[src/rtl/kernel_run_ctrl.sv]
`default_nettype none
// ============================================================================
// Module      : kernel_run_ctrl
// Description : Run sequencer for one HLS kernel on the ap_ctrl_hs handshake.
//               Relaunches the kernel while run_en is high, with a
//               programmable idle gap after each ap_done. Rotates a dataset
//               index every UPDATE_INV completed runs, and stops a hung
//               kernel with a watchdog.
// Revision    : 1.0 - initial release
// ----------------------------------------------------------------------------
// Optional feature macro : RUN_CTRL_PROFILE_EN
//   defined   -> last_lat / max_lat report measured run latency
//   undefined -> last_lat / max_lat are tied to 0
// ----------------------------------------------------------------------------
// Ports
//   ap_clk       in   1      single clock
//   ap_rst       in   1      synchronous active-high reset
//   run_en       in   1      level, keep launching runs (already synchronised)
//   ap_start     out  1      kernel start, held until ap_ready / ap_done
//   ap_done      in   1      kernel done pulse
//   ap_ready     in   1      kernel input-accepted pulse
//   ap_idle      in   1      kernel idle, gates IDLE -> START only
//   dataset_idx  out  IDX_W  current dataset selection
//   dataset_swap out  1      pulse in the cycle dataset_idx changes
//   run_cnt      out  32     completed runs since reset (wraps)
//   busy         out  1      high in START, WAIT_DONE and GAP
//   timeout_err  out  1      sticky watchdog flag, cleared by run_en = 0
//   last_lat     out  32     latency of the last completed run (profile)
//   max_lat      out  32     running maximum of last_lat (profile)
// ============================================================================
module kernel_run_ctrl #(
    parameter int DATASET_NUM    = 8,
    parameter int UPDATE_INV     = 1,
    parameter int GAP_CYCLES     = 16,
    parameter int TIMEOUT_CYCLES = 1048576,
    parameter int IDX_W          = 3
) (
    input  logic             ap_clk,
    input  logic             ap_rst,
    input  logic             run_en,
    output logic             ap_start,
    input  logic             ap_done,
    input  logic             ap_ready,
    input  logic             ap_idle,
    output logic [IDX_W-1:0] dataset_idx,
    output logic             dataset_swap,
    output logic [31:0]      run_cnt,
    output logic             busy,
    output logic             timeout_err,
    output logic [31:0]      last_lat,
    output logic [31:0]      max_lat
);

    // ------------------------------------------------------------------------
    // Constants
    // ------------------------------------------------------------------------
    localparam logic [2:0] c_st_idle  = 3'd0;
    localparam logic [2:0] c_st_start = 3'd1;
    localparam logic [2:0] c_st_wait  = 3'd2;
    localparam logic [2:0] c_st_gap   = 3'd3;
    localparam logic [2:0] c_st_err   = 3'd4;

    // A zero gap still spends one cycle in GAP, so the load saturates at 0.
    localparam logic [31:0] c_gap_load = (GAP_CYCLES > 0) ? 32'(GAP_CYCLES - 1) : 32'd0;
    localparam logic [31:0] c_wd_limit = 32'(TIMEOUT_CYCLES - 1);
    localparam logic [31:0] c_upd_last = 32'(UPDATE_INV - 1);
    localparam logic [IDX_W-1:0] c_idx_last = IDX_W'(DATASET_NUM - 1);

    // ------------------------------------------------------------------------
    // State and registered outputs
    // ------------------------------------------------------------------------
    logic [2:0]       r_state;
    logic             r_ap_start;
    logic             r_busy;
    logic             r_err;
    logic [IDX_W-1:0] r_idx;
    logic             r_swap;
    logic [31:0]      r_run_cnt;
    logic [31:0]      r_ds_runs;
    logic [31:0]      r_gap;
    logic [31:0]      r_wd;

    logic             w_complete;
    logic             w_wd_hit;
    logic             w_rotate;
    logic [IDX_W-1:0] w_idx_next;

    // ap_done while still in START (with or without ap_ready) finishes the run.
    assign w_complete = ((r_state == c_st_start) || (r_state == c_st_wait)) && ap_done;
    assign w_wd_hit   = (r_wd == c_wd_limit);
    assign w_rotate   = w_complete && (r_ds_runs == c_upd_last);
    // Explicit compare-and-wrap keeps non power-of-two dataset counts correct.
    assign w_idx_next = (r_idx == c_idx_last) ? '0 : r_idx + 1'b1;

    always_ff @(posedge ap_clk) begin
        if (ap_rst) begin
            r_state    <= c_st_idle;
            r_ap_start <= 1'b0;
            r_busy     <= 1'b0;
            r_err      <= 1'b0;
            r_idx      <= '0;
            r_swap     <= 1'b0;
            r_run_cnt  <= '0;
            r_ds_runs  <= '0;
            r_gap      <= '0;
            r_wd       <= '0;
        end else begin
            r_swap <= 1'b0;

            // Run accounting happens on the edge that enters GAP, so the new
            // dataset index and the swap pulse appear in the first GAP cycle,
            // never while ap_start is high or the kernel is running.
            if (w_complete) begin
                r_run_cnt <= r_run_cnt + 32'd1;
                if (w_rotate) begin
                    r_ds_runs <= '0;
                    r_idx     <= w_idx_next;
                    r_swap    <= 1'b1;
                end else begin
                    r_ds_runs <= r_ds_runs + 32'd1;
                end
            end

            case (r_state)
                c_st_idle: begin
                    if (run_en && ap_idle && !r_err) begin
                        r_state    <= c_st_start;
                        r_ap_start <= 1'b1;
                        r_busy     <= 1'b1;
                        r_wd       <= '0;
                    end
                end

                c_st_start: begin
                    r_wd <= r_wd + 32'd1;
                    if (ap_done) begin
                        r_state    <= c_st_gap;
                        r_ap_start <= 1'b0;
                        r_gap      <= c_gap_load;
                    end else if (w_wd_hit) begin
                        r_state    <= c_st_err;
                        r_ap_start <= 1'b0;
                        r_busy     <= 1'b0;
                        r_err      <= 1'b1;
                    end else if (ap_ready) begin
                        r_state    <= c_st_wait;
                        r_ap_start <= 1'b0;
                    end
                end

                c_st_wait: begin
                    r_wd <= r_wd + 32'd1;
                    // Done takes priority over a watchdog hit in the same cycle.
                    if (ap_done) begin
                        r_state <= c_st_gap;
                        r_gap   <= c_gap_load;
                    end else if (w_wd_hit) begin
                        r_state <= c_st_err;
                        r_busy  <= 1'b0;
                        r_err   <= 1'b1;
                    end
                end

                c_st_gap: begin
                    if (r_gap == 32'd0) begin
                        if (run_en) begin
                            r_state    <= c_st_start;
                            r_ap_start <= 1'b1;
                            r_wd       <= '0;
                        end else begin
                            r_state <= c_st_idle;
                            r_busy  <= 1'b0;
                        end
                    end else begin
                        r_gap <= r_gap - 32'd1;
                    end
                end

                c_st_err: begin
                    // Software acknowledges the timeout by dropping run_en.
                    if (!run_en) begin
                        r_state <= c_st_idle;
                        r_err   <= 1'b0;
                    end
                end

                default: begin
                    r_state    <= c_st_idle;
                    r_ap_start <= 1'b0;
                    r_busy     <= 1'b0;
                end
            endcase
        end
    end

    assign ap_start     = r_ap_start;
    assign busy         = r_busy;
    assign timeout_err  = r_err;
    assign dataset_idx  = r_idx;
    assign dataset_swap = r_swap;
    assign run_cnt      = r_run_cnt;

    // ------------------------------------------------------------------------
    // Optional latency profiling
    // ------------------------------------------------------------------------
`ifdef RUN_CTRL_PROFILE_EN
    logic [31:0] r_last_lat;
    logic [31:0] r_max_lat;
    logic [31:0] w_run_lat;

    // r_wd is 0 in the first ap_start cycle, so +1 counts both end cycles.
    assign w_run_lat = r_wd + 32'd1;

    always_ff @(posedge ap_clk) begin
        if (ap_rst) begin
            r_last_lat <= '0;
            r_max_lat  <= '0;
        end else if (w_complete) begin
            r_last_lat <= w_run_lat;
            if (w_run_lat > r_max_lat) begin
                r_max_lat <= w_run_lat;
            end
        end
    end

    assign last_lat = r_last_lat;
    assign max_lat  = r_max_lat;
`else
    assign last_lat = '0;
    assign max_lat  = '0;
`endif

endmodule
`default_nettype wire

[config.mk]
export PLATFORM = ihp-sg13g2
export DESIGN_NAME = kernel_run_ctrl
export DESIGN_NICKNAME = d
export VERILOG_FILES = /design/src/rtl/kernel_run_ctrl.sv
export SDC_FILE = /design/constraint.sdc
export NUM_CORES = 1
export LEC_CHECK = 0
export BUFFER_PORTS_ARGS = -buffer_cell sg13g2_buf_1
export CAP_MARGIN = 40
export CORE_MARGIN = 25
export CORE_UTILIZATION = 53
export CTS_CLUSTER_SIZE = 5
export DETAILED_ROUTE_END_ITERATION = 6
export GPL_TIMING_DRIVEN = 0
export MAX_ROUTING_LAYER = Metal4
export PLACE_DENSITY = 0.71
export SETUP_SLACK_MARGIN = 0.4
export SLEW_MARGIN = 20
export SYNTH_ARGS = -nofsm -noshare
export SYNTH_HDL_FRONTEND = slang
export SYNTH_SLANG_ARGS = --single-unit
[constraint.sdc]
create_clock -name ap_clk -period 1.88 [get_ports ap_clk]
set_input_delay 0.282 -clock ap_clk [delete_from_list [all_inputs] [get_ports ap_clk]]
set_output_delay 0.282 -clock ap_clk [all_outputs]
set_load 0.02 [all_outputs]
==> flow_summary.json, run 1 <==
{
  "antenna-diode-count": 0,
  "timing.hold.worst.start": "ap_rst",
  "critical_path_peak_fanout": 4,
  "power.static_leakage_uw": 0.618,
  "cp-endpoint": "r_state[1]$_SDFFE_PP0P_",
  "critPathArrivalTime_ns": 1.86,
  "tritoncts": "built",
  "critPathMaxStageDelay_ns": 0.18,
  "postSynthCellCount": 1060,
  "ys_types": 33,
  "number_of_global_route_vias_before_repair": 8686,
  "cap_violations": 0,
  "min_path_cells": 4,
  "setup.worst_path.start": "r_gap[0]$_SDFFE_PP0P_",
  "die_area_um2": 49400,
  "hp-class": "in -> reg",
  "worst_setup_margin_ns": 0.275,
  "port_buffers": 42,
  "tritoncts_num_sinks": 138,
  "die_w_um": 222,
  "r2r-end": "r_state[1]$_SDFFE_PP0P_",
  "drv_fanout": 1,
  "worst_setup_path_start_kind": "flip-flop",
  "detailed_place_hpwl_mm": 27.4,
  "globalplace.congestion": 0.628,
  "core_region_area_um2": 29200,
  "clkTransAtPathRegs_ns": 0.03,
  "p_per_area_nw_per_um2": 535,
  "first_iter_violations": 601,
  "grt_max_degree": 17,
  "reg2reg_depth": 12,
  "achievable-frequency_mhz": 623,
  "worst_skew_pair_later_pin_latency_ns": 0.37,
  "detail_route.vias_per_cell": 5.92,
  "tritoncts.num_buffers": 49,
  "cell_at_the_root_of_the_clock_tree": "sg13g2_buf_8",
  "cp_num_buf_inv": 7,
  "n_tap_cell": 0,
  "post_dp_cell_area_um2": 17900,
  "floorplan.die.height_um": 222,
  "post-place-ws_ns": -0.208,
  "worstMarginPinSlew_ns": 0.276,
  "crit_path_top_delay_cell": "sg13g2_dfrbpq_2",
  "number_of_nets_in_the_final_layout": 1524,
  "worst-endpoint-required_ns": 2.13,
  "cts.htree.levels": 5,
  "route.vias.total": 9034,
  "finalWorstPathRequiredPeriod_ns": 1.60,
  "wire_per_inst_um": 26.1,
  "row_count": 45,
  "postCtsHoldBufs": 0,
  "syn-mean-instance-area_um2": 14.8,
  "timing.max_slew.rel_slack_pct": 89.0,
  "area_growth_pct": 37.8,
  "critical_path_depth": 12,
  "drt-pass1-iter-count": 7,
  "postSynthRegisterBits": 138,
  "setup.worst_path.class": "reg -> reg",
  "path_common_cell": "sg13g2_buf_8",
  "setup_viol": 0,
  "buffer_depth_of_the_longest_clock_path": 3,
  "yosysSeqAreaShare_pct": 43.0,
  "timing_max_transition_violations_final": 0,
  "antenna_found_initial": 0,
  "cpLargestDelayFamily": "buffers and inverters",
  "setup.worst_path.end_class": "flip-flop",
  "fin_area_um2": 21700,
  "clock_skew_ns": 0.00745,
  "violated_checks": "fanout limit",
  "rsz_0062_raised_after_global_routing": "true",
  "critical_path.cell_chain": "buf_8 -> or3_1 -> buf_8 -> nor3_2 -> buf_2 -> buf_8 -> nand3_1 -> buf_4 -> buf_8 -> a221oi_1 -> buf_2 -> mux2_1",
  "irDropWorstVdd_mv": 17.1,
  "result_of_the_run": "finished with violations",
  "post-route-period-util_pct": 85.4,
  "design.portCount": 109,
  "hold_violations": 0,
  "rr_startpoint": "r_gap[0]$_SDFFE_PP0P_",
  "global_route_usage_over_all_layers_pct": 14.1,
  "grt_remaining_overflow": 0,
  "ratio_of_cells_with_drive_above_1_in_the_final_layout_pct": 15.7,
  "wirelength_mm": 39.8,
  "global_route_wire_length_before_repair_mm": 58.3,
  "netlist_area_before_placement_um2": 15700,
  "reg2reg_setup_slack_ns": 0.28,
  "yosysWarnings": 1,
  "ant_nets": 0,
  "initial_core_util_pct": 53.8,
  "route.detailed.drc": 0,
  "synth-main-ff-cell": "sg13g2_dfrbpq_1"
}
[kinds of logic after synthesis]
group,count (synthesis),synth area share [%]
compound gates,144,9.38
xor+xnor,29,2.67
buf+inv,204,9.34
flops,138,43.0
mux,37,4.27
other cells,2,0.0922
simple gates,506,31.3
[sequential cells by signal, summed over array words and instances, names as in the netlist]
signal	count
r_ds_runs	32
r_gap	32
r_wd	32
run_cnt	32
dataset_idx	3
r_state	3
ap_start	1
busy	1
dataset_swap	1
timeout_err	1
[cell usage after synthesis, types with 4 or more instances]
| cell | number | share of area [%] |
|---|---|---|
| sg13g2_buf_1 | 143 | 6.6 |
| sg13g2_dfrbpq_1 | 138 | 43 |
| sg13g2_nor2_1 | 95 | 4.4 |
| sg13g2_nand3_1 | 74 | 4.3 |
| sg13g2_a21oi_1 | 63 | 3.6 |
| sg13g2_nand2_1 | 51 | 2.4 |
| sg13g2_nand4_1 | 51 | 3.5 |
| sg13g2_inv_1 | 45 | 1.6 |
| sg13g2_o21ai_1 | 44 | 2.5 |
| sg13g2_nor3_1 | 41 | 2.4 |
| sg13g2_mux2_1 | 37 | 4.3 |
| sg13g2_nor2b_1 | 35 | 2.0 |
| sg13g2_nor4_1 | 30 | 2.1 |
| sg13g2_a221oi_1 | 24 | 2.2 |
| sg13g2_or3_1 | 22 | 1.8 |
| sg13g2_or4_1 | 21 | 1.9 |
| sg13g2_and2_1 | 19 | 1.1 |
| sg13g2_or2_1 | 18 | 1.0 |
| sg13g2_xnor2_1 | 18 | 1.7 |
| sg13g2_and3_1 | 14 | 1.1 |
| sg13g2_xor2_1 | 11 | 1.0 |
| sg13g2_buf_2 | 10 | 0.58 |
| sg13g2_nor4_2 | 10 | 1.4 |
| sg13g2_a21o_1 | 9 | 0.73 |
| sg13g2_and4_1 | 9 | 0.83 |
| sg13g2_nand2b_1 | 9 | 0.52 |
| sg13g2_nand3b_1 | 6 | 0.48 |
| sg13g2_buf_4 | 5 | 0.46 |
| sg13g2_a22oi_1 | 4 | 0.28 |
[metal layers]
| metal | track usage, % | part of all wire [%] | wire, µm |
|---|---|---|---|
| Metal2 | 25.6 | 52 | 20500 |
| Metal5 | - | 0 | 0 |
| Metal3 | 15.7 | 42 | 16500 |
| Metal4 | 0.630 | 6.8 | 2710 |
[cells in the final DEF, fill, tap and decap left out, types with 52 or more instances in the layout]
cell | netlist | layout
sg13g2_tiehi | 1 | 138
sg13g2_dfrbpq_1 | 138 | 127
sg13g2_buf_1 | 143 | 253
sg13g2_a21oi_1 | 63 | 53
sg13g2_buf_8 | 1 | 71
sg13g2_inv_1 | 45 | 54
sg13g2_buf_2 | 10 | 52
sg13g2_nor2_1 | 95 | 88
sg13g2_nand3_1 | 74 | 74
sg13g2_tielo | 1 | 64
[power breakdown]
group	switching (µW)	internal [µW]	total [µW]
logic	1880	1850	3730
clock network	1110	2540	3650
registers	57.6	4160	4220
[worst min-delay path by stage]
stage	endpoint	slack, ns
after detailed placement	r_gap[31]$_SDFFE_PP0P_	0.28
final	r_gap[5]$_SDFFE_PP0P_	0.22
after global routing	timeout_err$_SDFFE_PP0P_	0.20
after global placement	r_gap[31]$_SDFFE_PP0P_	0.28
after CTS	r_gap[5]$_SDFFE_PP0P_	0.19
after floorplan	r_gap[31]$_SDFFE_PP0P_	0.27
[stage by stage]
stage / std cells / utilization, % / power [µW] / hold WS [ns] / TNS (ns)
finish: 1526 / 74.2 / 11600 / 0.219 / 0
global route: 1526 / 74.2 / 12000 / 0.200 / 0
CTS: 1462 / 70.0 / 10500 / 0.189 / 0
detailed placement: 1354 / 61.1 / 6300 / 0.283 / -3.42
global placement: 1302 / 59.8 / 6090 / 0.278 / 0
floorplan: 1260 / - / 5560 / 0.267 / 0
[cell type report]
type | count | area (µm²)
sequential | 138 | 6780
tie | 202 | 1470
fill | 1322 | 7540
timing repair buffer | 207 | 2340
inverter | 45 | 247
multi-input combinational | 716 | 7850
clock buffer | 49 | 1500
buffer | 159 | 1450
clock inverter | 10 | 54.4
[what timing repair did]
item / in CTS / in global routing
setup buffers: 49 / 64
gates cloned: 0 / 0
resized for setup: 118 / 115
pin swaps: 32 / 89
endpoints found under the setup margin: 119 / 135
[worst min-delay path, cell delays in order]
cell and delay [ns]:
sg13g2_buf_1 0.11, sg13g2_nor2b_1 0.07, sg13g2_o21ai_1 0.05, sg13g2_nand2b_1 0.05
(Power assumes the default switching activity.)
==> inputs of run 2 (changes only) <==
--- a/config.mk
+++ b/config.mk
@@ -14,7 +14,6 @@
 export GPL_TIMING_DRIVEN = 0
 export MAX_ROUTING_LAYER = Metal4
 export PLACE_DENSITY = 0.71
-export SETUP_SLACK_MARGIN = 0.4
 export SLEW_MARGIN = 20
 export SYNTH_ARGS = -nofsm -noshare
 export SYNTH_HDL_FRONTEND = slang
==> flow_summary.json, run 2 (synthesized netlist as in run 1, its figures left out) <==
{
  "p_per_area_nw_per_um2": 515,
  "detailed_place_hpwl_mm": 27.4,
  "critPathMaxStageDelay_ns": 0.21,
  "first_iter_violations": 532,
  "cts.htree.levels": 5,
  "violated_checks": "fanout limit",
  "final.fill_count": 1525,
  "crit_path_top_delay_cell": "sg13g2_dfrbpq_1",
  "finalWorstPathRequiredPeriod_ns": 1.76,
  "mostFrequentLayoutCells": "235 x sg13g2_buf_1, 138 x sg13g2_dfrbpq_1, 138 x sg13g2_tiehi",
  "metal4_length_mm": 1.55,
  "metal3_wirelength_mm": 15.8,
  "route.detailed.drc": 0,
  "ant_nets": 0,
  "result_of_the_run": "finished with violations",
  "detail_route.vias_per_cell": 5.86,
  "worst_setup_path_start_kind": "flip-flop",
  "postCtsHoldBufs": 0,
  "core_region_area_um2": 29200,
  "drv_fanout": 1,
  "hold_violations": 0,
  "route.vias.total": 8343,
  "setup_viol": 0,
  "total_power_uw": 10100,
  "achievable-frequency_mhz": 567,
  "port_buffers": 42,
  "setup.worst_path.end_class": "flip-flop",
  "area_growth_pct": 24.2,
  "initial_core_util_pct": 53.8,
  "path_common_cell": "sg13g2_buf_2",
  "setup_tns_ns": 0,
  "antenna-diode-count": 0,
  "postLayoutCoreUtil_pct": 66.9,
  "wirelength_mm": 35.9,
  "clock_skew_ns": 0.00988,
  "cap_violations": 0,
  "tritoncts.num_buffers": 49,
  "number_of_nets_in_the_final_layout": 1421,
  "grt_remaining_overflow": 0,
  "irDropWorstVdd_mv": 11.5,
  "buffer_depth_of_the_longest_clock_path": 3,
  "n_tap_cell": 0,
  "worst-endpoint-required_ns": 2.14,
  "globalplace.congestion": 0.628,
  "critical_path.cell_chain": "xor2_1 -> buf_2 -> and4_1 -> buf_2 -> buf_2 -> nand4_1 -> buf_4 -> buf_4 -> buf_1 -> nor3_1 -> mux2_1",
  "tritoncts_num_sinks": 138,
  "number_of_global_route_vias_before_repair": 8455,
  "multi_input_gate_area_um2": 7500,
  "global_route_usage_over_all_layers_pct": 13.5,
  "critical_path_peak_fanout": 8,
  "timing.max_slew.rel_slack_pct": 82.6,
  "timing_max_transition_violations_final": 0,
  "power.static_leakage_uw": 0.690,
  "min_path_cells": 4,
  "rsz_0062_raised_after_global_routing": "false",
  "hp-class": "in -> reg",
  "drt-pass1-iter-count": 5,
  "worst_skew_pair_later_pin_latency_ns": 0.37,
  "ratio_of_cells_with_drive_above_1_in_the_final_layout_pct": 6.39,
  "sequential_cell_area_um2": 6760,
  "hold_slack_ns": 0.216,
  "global_route_wire_length_before_repair_mm": 55.9,
  "wire_per_inst_um": 25.2,
  "reg2reg_depth": 11,
  "die_w_um": 222,
  "setup.worst_path.class": "reg -> reg",
  "design.portCount": 109,
  "worstMarginPinSlew_ns": 0.438,
  "tritoncts": "built",
  "cell_at_the_root_of_the_clock_tree": "sg13g2_buf_8",
  "antenna_found_initial": 0,
  "layout_commonest_cell": "sg13g2_buf_1",
  "die_area_um2": 49400,
  "critPathArrivalTime_ns": 2.02,
  "clkTransAtPathRegs_ns": 0.03,
  "routed_length_on_metal2_mm": 18.5,
  "post-route-period-util_pct": 93.7,
  "grt_max_degree": 17,
  "floorplan.die.height_um": 222,
  "row_count": 45
}
## run 2: cell count changes in the layout (fill, tap and decap cells not counted), sizes merged
cell	delta
buf	-103
## run 2: metrics by stage
stage	cells	area [µm²]	worst slack, ns
after floorplan	1260	17200	0.430
after global placement	1302	17500	0.0651
after detailed placement	1354	17900	-0.208
after CTS	1421	19500	0.0229
after global routing	1423	19500	0.00891
final	1423	19500	0.118
## run 2: layer usage
metal   vias to the layer above  global-route usage (%)  share of wire, %
Metal1                     4299                       -                 -
Metal5                        -                       -                 0
Metal2                     3784                    24.3                52
Metal4                        0                   0.396               4.3
Metal3                      260                    15.4                44
## run 2: final timing paths
path                                 from                         end  slack, ns
setup / recovery  r_state[1]$_SDFFE_PP0P_  r_ds_runs[28]$_SDFFE_PP0P_       0.12
hold / removal                     ap_rst       r_gap[5]$_SDFFE_PP0P_       0.22
setup reg to reg  r_state[1]$_SDFFE_PP0P_  r_ds_runs[28]$_SDFFE_PP0P_       0.12
hold reg to reg    r_gap[31]$_SDFFE_PP0P_      r_gap[31]$_SDFFE_PP0P_       0.29
## run 2: cell type report
| class | instances | area share (%) |
|---|---|---|
| multi-input combinational | 716 | 38.4 |
| clock buffer | 49 | 7.70 |
| tie | 202 | 7.50 |
| clock inverter | 10 | 0.279 |
| timing repair buffer | 105 | 4.04 |
| sequential | 138 | 34.6 |
| buffer | 158 | 6.23 |
| inverter | 45 | 1.25 |
## run 2: worst max-delay path: cells and delay by family, from the launching register on
kind                   cells  cell delay (ns)
flip-flops                 1             0.21
XOR/XNOR                   1             0.11
multiplexers               1             0.18
AND/OR/NAND/NOR            3             0.46
buffers and inverters      6             0.68
## run 2: repair_timing
item,4_1_cts,5_1_grt
setup buffers,8,3
pin swaps,6,4
setup endpoints to repair,30,27
resized for setup,5,9
## run 2: power breakdown
part	total (µW)	internal, µW	switching (µW)
registers	4210	4150	60.0
logic	2210	716	1490
clock network	3650	2540	1110
total	10100	7400	2660
